**config.mk**
```make
export PLATFORM = asap7
export DESIGN_NAME = alu_operand_entry
export DESIGN_NICKNAME = d
export VERILOG_FILES = /design/src/rtl/alu_operand_entry.sv
export SDC_FILE = /design/constraint.sdc
export NUM_CORES = 1
export LEC_CHECK = 0
export BUFFER_PORTS_ARGS = -buffer_cell BUFx2_ASAP7_75t_R
export CORE_MARGIN = 0.75
export CORE_UTILIZATION = 45
export CORNER = WC
export CTS_CLUSTER_DIAMETER = 5
export DETAILED_ROUTE_END_ITERATION = 10
export PLACE_DENSITY = 0.77
export SYNTH_ARGS = -nofsm -noshare
export SYNTH_HDL_FRONTEND = slang
export SYNTH_SLANG_ARGS = --single-unit
```
**constraint.sdc**
```tcl
# times in ps, capacitances in fF
create_clock -name clk -period 775 [get_ports clk]
set_input_delay 116.25 -clock clk [delete_from_list [all_inputs] [get_ports clk]]
set_output_delay 116.25 -clock clk [all_outputs]
set_load 2 [all_outputs]
```
**src/rtl/alu_operand_entry.sv**
```systemverilog
// Board-side operand entry for the ALU lab: debounces enter/clear buttons and
// steps num1 -> op -> send, handing both operands off over a valid/ready pair.
module alu_operand_entry #(
   parameter int DB_CYCLES = 20,
   parameter int CW        = $clog2(DB_CYCLES + 1)
) (
   input  logic       clk,
   input  logic       rst,
   input  logic [7:0] sw,
   input  logic       btn_enter,
   input  logic       btn_clr,
   input  logic       out_ready,
   output logic [7:0] num1,
   output logic [2:0] op,
   output logic       out_valid,
   output logic [1:0] stage
);

   localparam int NB = 2;

   typedef enum logic [1:0] {
      S_NUM  = 2'b00,
      S_OP   = 2'b01,
      S_SEND = 2'b10
   } state_t;

   logic [NB-1:0] btn_raw;
   logic [NB-1:0] btn_ev;
   logic          enter_ev;
   logic          clr_ev;

   assign btn_raw  = {btn_clr, btn_enter};
   assign enter_ev = btn_ev[0];
   assign clr_ev   = btn_ev[1];

   // Per button: 2-flop synchroniser, stability counter, rising-edge event.
   generate
      for (genvar gi = 0; gi < NB; gi++) begin : gen_btn
         logic          sync1_reg;
         logic          sync2_reg;
         logic          db_reg;
         logic          ev_reg;
         logic [CW-1:0] cnt_reg;

         always_ff @(posedge clk or negedge rst) begin
            if (!rst) begin
               sync1_reg <= 1'b0;
               sync2_reg <= 1'b0;
               db_reg    <= 1'b0;
               ev_reg    <= 1'b0;
               cnt_reg   <= '0;
            end else begin
               sync1_reg <= btn_raw[gi];
               sync2_reg <= sync1_reg;
               ev_reg    <= 1'b0;
               if (sync2_reg == db_reg) begin
                  cnt_reg <= '0;
               end else if (cnt_reg == CW'(DB_CYCLES - 1)) begin
                  // Level flips on the DB_CYCLES-th differing cycle; only a press is an event.
                  db_reg  <= ~db_reg;
                  cnt_reg <= '0;
                  ev_reg  <= ~db_reg;
               end else begin
                  cnt_reg <= cnt_reg + CW'(1);
               end
            end
         end

         assign btn_ev[gi] = ev_reg;
      end
   endgenerate

   state_t     state_reg, state_next;
   logic [7:0] num1_reg, num1_next;
   logic [2:0] op_reg, op_next;
   logic       valid_reg, valid_next;

   always_ff @(posedge clk or negedge rst) begin
      if (!rst) begin
         state_reg <= S_NUM;
         num1_reg  <= 8'd0;
         op_reg    <= 3'd0;
         valid_reg <= 1'b0;
      end else begin
         state_reg <= state_next;
         num1_reg  <= num1_next;
         op_reg    <= op_next;
         valid_reg <= valid_next;
      end
   end

   always_comb begin
      state_next = state_reg;
      num1_next  = num1_reg;
      op_next    = op_reg;
      valid_next = valid_reg;
      if (clr_ev) begin
         // Clear overrides enter and any handshake in the same cycle.
         state_next = S_NUM;
         num1_next  = 8'd0;
         op_next    = 3'd0;
         valid_next = 1'b0;
      end else begin
         case (state_reg)
            S_NUM: begin
               if (enter_ev) begin
                  num1_next  = sw;
                  state_next = S_OP;
               end
            end
            S_OP: begin
               if (enter_ev) begin
                  op_next    = sw[2:0];
                  valid_next = 1'b1;
                  state_next = S_SEND;
               end
            end
            S_SEND: begin
               // Operands are frozen here; enter presses are dropped.
               if (valid_reg && out_ready) begin
                  valid_next = 1'b0;
                  state_next = S_NUM;
               end
            end
            default: begin
               state_next = S_NUM;
               valid_next = 1'b0;
            end
         endcase
      end
   end

   assign num1      = num1_reg;
   assign op        = op_reg;
   assign out_valid = valid_reg;
   assign stage     = state_reg;

endmodule

```
==> results.sh, run 1 <==
export IMPL_status="complete, no violations"
export IMPL_drive_gt1_share_pct=32.64
export IMPL_synth_simple_area_share_pct=17.11
export IMPL_area_growth_pct=24.51
export IMPL_place_hpwl_um=237.2
export IMPL_synth_warnings=1
export IMPL_wl_per_cell_um=1.259
export IMPL_num_antenna_cells=0
export IMPL_arrival_ps=260
export IMPL_synth_yosys_seq_area_share_pct=58.10
export IMPL_cp_required_ps=659
export IMPL_start_util_pct=45.46
export IMPL_clock_skew_final_ps=7.976
export IMPL_crit_chain="INVx1, BUFx2"
export IMPL_cpMaxStageDelayCell="DFFASRHQNx1"
export IMPL_synth_most_common_cell="DFFASRHQNx1"
export IMPL_cts_setup_buffers=0
export IMPL_drtAntennaViolNets=0
export IMPL_synth_compound_area_share_pct=12.08
export IMPL_port_buffers=26
export IMPL_rrSetupSlack_ps=449
export IMPL_total_leakage_power_nw=258.3
export IMPL_grt_pass1_wl_um=520
export IMPL_cts_made_buffers=5
export IMPL_cts_tree="built"
export IMPL_dieArea_um2=69.07
export IMPL_hold_class="input port to flop"
export IMPL_core_area_um2=45.93
export IMPL_critPathLaunch="stage[1]"
export IMPL_cp_max_fo=5
export IMPL_grt_max_degree=33
export IMPL_synth_comb_area_leader="simple AND/OR/NAND/NOR gates"
export IMPL_cts_hold_buf=0
export IMPL_clockBufferDepth=2
export IMPL_worst_r2r_endpoint="gen_btn[1].db_reg"
export IMPL_synth_cell_type_count=27
export IMPL_ios=27
export IMPL_crit_reg2reg_launch="gen_btn[1].cnt_reg[0]"
export IMPL_globalRouteOverflowTotal=0
export IMPL_crit_end="stage[1]"
export IMPL_drt_total_wl_um=306
export IMPL_die_w_um=8.311
export IMPL_cts_resized_gates=0
export IMPL_yosysTopAreaCell="DFFASRHQNx1"
export IMPL_rsz0062_at_grt="no"
export IMPL_yosys_top_cells_count="DFFASRHQNx1, INVx1, AND2x2"
export IMPL_synth_avg_cell_area_um2=0.1582
export IMPL_route_detailed_drc=0
export IMPL_htree_levels=2
export IMPL_synth_fa_ha_area_share_pct=0
export IMPL_finalMaxSlewViolations=0
export IMPL_dr_pass1_iters=4
export IMPL_worst_slew_pin_slew_ps=212.2
export IMPL_fillCellCount=275
export IMPL_num_vias=1299
export IMPL_synth_ff_type="DFFASRHQNx1"
export IMPL_start_kind="flop"
export IMPL_slew_headroom_pct=33.70
export IMPL_hp_start="btn_enter"
export IMPL_end_kind="primary output"
export IMPL_clock_latency_ps=75
export IMPL_synth_xor_area_share_pct=5.377
export IMPL_max_freq_mhz=2659
export IMPL_syn_area_um2=20.88
export IMPL_synth_top_cell_area_share_pct=58.10
export IMPL_critPathKind="flop to primary output"
export IMPL_postLayoutCoreUtil_pct=56.60
export IMPL_tns_ps=0
export IMPL_root_buffer="BUFx2"
export IMPL_grt_pass1_vias=1204
export IMPL_setup_viol=0
export IMPL_die_h_um=8.311
export IMPL_fin_crit_sh_pct=48.52
export IMPL_synth_async_reset_ratio_pct=100.0
export IMPL_drv_cap=0
export IMPL_track_usage_pct=6.260
export IMPL_slowest_delay_ps=120
export IMPL_rows=25
export IMPL_clkTransAtPathRegs_ps=46
export IMPL_hold_viol=0
export IMPL_fin_nets=206
export IMPL_ys_ff_latch=32
export IMPL_rr_worst_depth=4
export IMPL_period_needed_ps=376.1
export IMPL_place_congestion=0.5195
export IMPL_cts_sinks=32
export IMPL_p_per_area_nw_per_um2=2058
export IMPL_drtIter0Drc=29
export IMPL_peakVddDrop_mv=0.5520
export IMPL_synth_area_leaders="DFFASRHQNx1, INVx1, AND2x2, XOR2x2, AND3x1"
export IMPL_viasPerCell=5.346
export IMPL_netlist_instances=132
export IMPL_largest_reg_flops=10
power by group:
group / internal, W / switching (W) / total, W
sequential: 0.0000236 / 0.000000895 / 0.0000246
clock: 0.0000119 / 0.0000119 / 0.0000238
combinational: 0.00000224 / 0.00000268 / 0.00000511
total: 0.0000378 / 0.0000155 / 0.0000535
worst min path at each step:
stage	end	slack, ps	depth (start not counted)
2_1_floorplan	gen_btn[0].sync2_reg	67	1
3_3_place_gp	gen_btn[1].sync2_reg	68	1
3_5_place_dp	gen_btn[0].sync2_reg	69	1
4_1_cts	gen_btn[0].sync1_reg	34	1
5_1_grt	gen_btn[0].sync1_reg	31	1
6_report	gen_btn[0].sync1_reg	38	1
kinds of logic (layout without fill, tap and decap cells):
group           Yosys count  in the layout
other cells               1             32
flops                    32             32
compound gates           24             24
simple gates             39             39
buf+inv                  29             59
xor+xnor                  7              7
cell type report:
| class | instances | area (um^2) | share of cell area [%] |
|---|---|---|---|
| tie cells | 32 | 1.400 | 5.384 |
| inverters | 26 | 1.181 | 4.543 |
| repair buffers | 26 | 1.895 | 7.291 |
| multi-input cells | 70 | 7.217 | 27.76 |
| flip-flops and latches | 32 | 12.13 | 46.66 |
| clock buffers | 7 | 0.7144 | 2.748 |
| well taps | 50 | 1.458 | 5.609 |
metrics by stage:
stage | hold slack, ps | total power (W) | cell area [um^2] | worst slack, ps | instances
CTS | 33.99 | 0.00005404 | 26.00 | 396.4 | 243
global route | 30.87 | 0.00005552 | 26.00 | 387.7 | 243
global placement | 67.54 | 0.00003038 | 25.28 | 458.6 | 236
detailed placement | 69.10 | 0.00003044 | 25.28 | 453.7 | 236
finish | 37.73 | 0.00005349 | 26.00 | 398.9 | 243
floorplan | 67.23 | 0.00002875 | 22.23 | 462.7 | 163
metal layers:
layer | track usage, % | vias up | wire, um
M1 | - | 509 | -
M2 | 13.70 | 694 | 115
M3 | 11.81 | 83 | 142
M4 | 2.321 | 13 | 39
M5 | 3.083 | 0 | 9
M6 | 0 | 0 | 0
M7 | 0 | - | 0
placed cells by master (no fill, tap or decap), drive strengths merged, types with 4 or more instances in the layout:
| master | instances |
|---|---|
| AND2 | 11 |
| AND3 | 10 |
| AO21 | 10 |
| AO22 | 5 |
| BUF | 33 |
| DFFASRHQN | 32 |
| INV | 26 |
| NAND2 | 4 |
| NOR2 | 6 |
| OA21 | 4 |
| TIEHI | 32 |
| XOR2 | 6 |
worst max-delay path, delay by kind of cell (launching register included):
family   cells  cell delay [ps]
flops        1              120
buf+inv      2               65
No activity file was read; power rests on OpenSTA's default activity.
==> run 2: changes to the inputs <==
==> constraint.sdc (replaced) <==
# times in ps, capacitances in fF
create_clock -name clk -period 355 [get_ports clk]
set_input_delay 53.25 -clock clk [delete_from_list [all_inputs] [get_ports clk]]
set_output_delay 53.25 -clock clk [all_outputs]
set_load 2 [all_outputs]
==> results.sh, run 2 (synthesized netlist as in run 1, its figures left out) <==
export IMPL_internal_power_w=0.00008043
export IMPL_tns_ps=0
export IMPL_setup_viol=0
export IMPL_fin_crit_sh_pct=91.84
export IMPL_layout_commonest_cell="BUFx2"
export IMPL_hold_viol=0
export IMPL_viasPerCell=5.231
export IMPL_htree_levels=2
export IMPL_cts_tree="built"
export IMPL_area_growth_pct=28.21
export IMPL_fin_nets=217
export IMPL_start_util_pct=45.46
export IMPL_postLayoutSetupSlackWorst_ps=28.95
export IMPL_total_leakage_power_nw=267.9
export IMPL_power_switching_w=0.00003422
export IMPL_port_buffers=26
export IMPL_num_antenna_cells=0
export IMPL_clockBufferDepth=2
export IMPL_placedInstanceArea_um2=25.43
export IMPL_dp_slack_ps=37.25
export IMPL_num_vias=1334
export IMPL_finalInstanceArea_um2=26.77
export IMPL_track_usage_pct=6.704
export IMPL_root_buffer="BUFx2"
export IMPL_period_needed_ps=326.0
export IMPL_p_per_area_nw_per_um2=4293
export IMPL_rows=25
export IMPL_cts_made_buffers=5
export IMPL_end_kind="flop"
export IMPL_dieArea_um2=69.07
export IMPL_slew_headroom_pct=36.11
export IMPL_comb_power_share_pct=11.0
export IMPL_drive_gt1_share_pct=36.59
export IMPL_drv_cap=0
export IMPL_dr_pass1_iters=3
export IMPL_start_kind="flop"
export IMPL_clock_latency_ps=74
export IMPL_place_congestion=0.5380
export IMPL_place_hpwl_um=231.8
export IMPL_arrival_ps=372
export IMPL_max_freq_mhz=3067
export IMPL_wl_per_cell_um=1.271
export IMPL_clkPwrFrac_pct=42.4
export IMPL_cp_max_fo=4
export IMPL_core_area_um2=45.93
export IMPL_ios=27
export IMPL_finalMaxSlewViolations=0
export IMPL_grt_max_degree=33
export IMPL_largest_reg_flops=10
export IMPL_fillCellCount=250
export IMPL_drt_total_wl_um=324
export IMPL_grt_pass1_wl_um=569
export IMPL_drtIter0Drc=16
export IMPL_route_m4_wl_um=31
export IMPL_drtAntennaViolNets=0
export IMPL_critPathKind="flop to flop"
export IMPL_status="complete, no violations"
export IMPL_cts_sinks=32
export IMPL_m2_length_um=126
export IMPL_route_detailed_drc=0
export IMPL_rsz0062_at_grt="no"
export IMPL_multi_input_area_um2=7.217
export IMPL_hold_class="input port to async pin"
export IMPL_clkTransAtPathRegs_ps=44
export IMPL_layout_common_cells="BUFx2, DFFASRHQNx1, TIEHIx1, INVx1, AND2x2"
export IMPL_seq_area_um2=12.13
export IMPL_p_sw_share_pct=29.78
export IMPL_globalRouteOverflowTotal=0
export IMPL_worst_slew_pin_slew_ps=204.5
export IMPL_grt_pass1_vias=1293
export IMPL_die_h_um=8.311
export IMPL_wl_m3_um=158
export IMPL_sequentialPowerShare_pct=46.6
export IMPL_cts_setup_buffers=0
export IMPL_peakVddDrop_mv=1.039
export IMPL_die_w_um=8.311
export IMPL_cp_required_ps=401
export IMPL_clock_skew_final_ps=6.270
[run 2: cell count changes in the layout (fill, tap and decap cells not counted)]
| cell | previous run | this run |
|---|---|---|
| BUFx8 | 2 | 1 |
| BUFx2 | 31 | 44 |
[run 2: power by group through the flow]
stage,Sequential (W),Combinational [W],Clock (W)
2_1_floorplan,0.0000550,0.00000753,0
6_report,0.0000535,0.0000126,0.0000488
5_1_grt,0.0000537,0.0000137,0.0000527
3_5_place_dp,0.0000551,0.0000112,0
4_1_cts,0.0000536,0.0000123,0.0000500
3_3_place_gp,0.0000550,0.0000112,0
[run 2: layout make-up]
cell class | count | area share, %
timing repair buffer | 37 | 10.08
tie | 32 | 5.229
inverter | 26 | 4.412
clock buffer | 8 | 2.560
tap | 50 | 5.447
sequential | 32 | 45.32
multi-input combinational | 70 | 26.96
[run 2: final timing paths]
check / startpoint / to / slack, ps / cells after the start
max: gen_btn[1].cnt_reg[1] / gen_btn[1].db_reg / 29 / 4
min: rst / op[0] / 9 / 1
max reg2reg: gen_btn[1].cnt_reg[1] / gen_btn[1].db_reg / 29 / 4
min reg2reg: gen_btn[0].sync1_reg / gen_btn[0].sync2_reg / 63 / 1
max in group asynchronous: rst / gen_btn[0].sync1_reg / 296 / 1
min in group clk: sw[0] / op[0] / 21 / 3
[run 2: per-layer routing]
| layer | up-vias | part of all wire (%) | track usage, % |
|---|---|---|---|
| M1 | 532 | - | - |
| M2 | 737 | 39 | 15.11 |
| M3 | 56 | 49 | 12.52 |
| M4 | 9 | 9.6 | 3.054 |
| M5 | 0 | 2.2 | 2.376 |
| M6 | 0 | 0 | 0 |
| M7 | - | 0 | 0 |
[run 2: repair_timing]
item	in CTS	in global routing
endpoints found under the hold margin	5	2
gates resized for setup	0	0
hold buffers	7	2
[run 2: worst max-delay path, stage by stage, from the launching register on]
cell         delay [ps]
DFFASRHQNx1         110
OR2x2                51
OR4x1                79
NAND2x1              24
OA21x2               35
[run 2: per-stage QoR]
stage | std cells | util, % | power, W | hold slack, ps
5_1_grt | 255 | 58.29 | 0.0001200 | 12.81
4_1_cts | 253 | 57.97 | 0.0001158 | 0.6868
2_1_floorplan | 163 | - | 0.00006250 | 25.00
3_5_place_dp | 238 | 55.37 | 0.00006638 | 60.12
3_3_place_gp | 238 | 55.37 | 0.00006620 | 59.93
6_report | 255 | 58.29 | 0.0001149 | 8.647
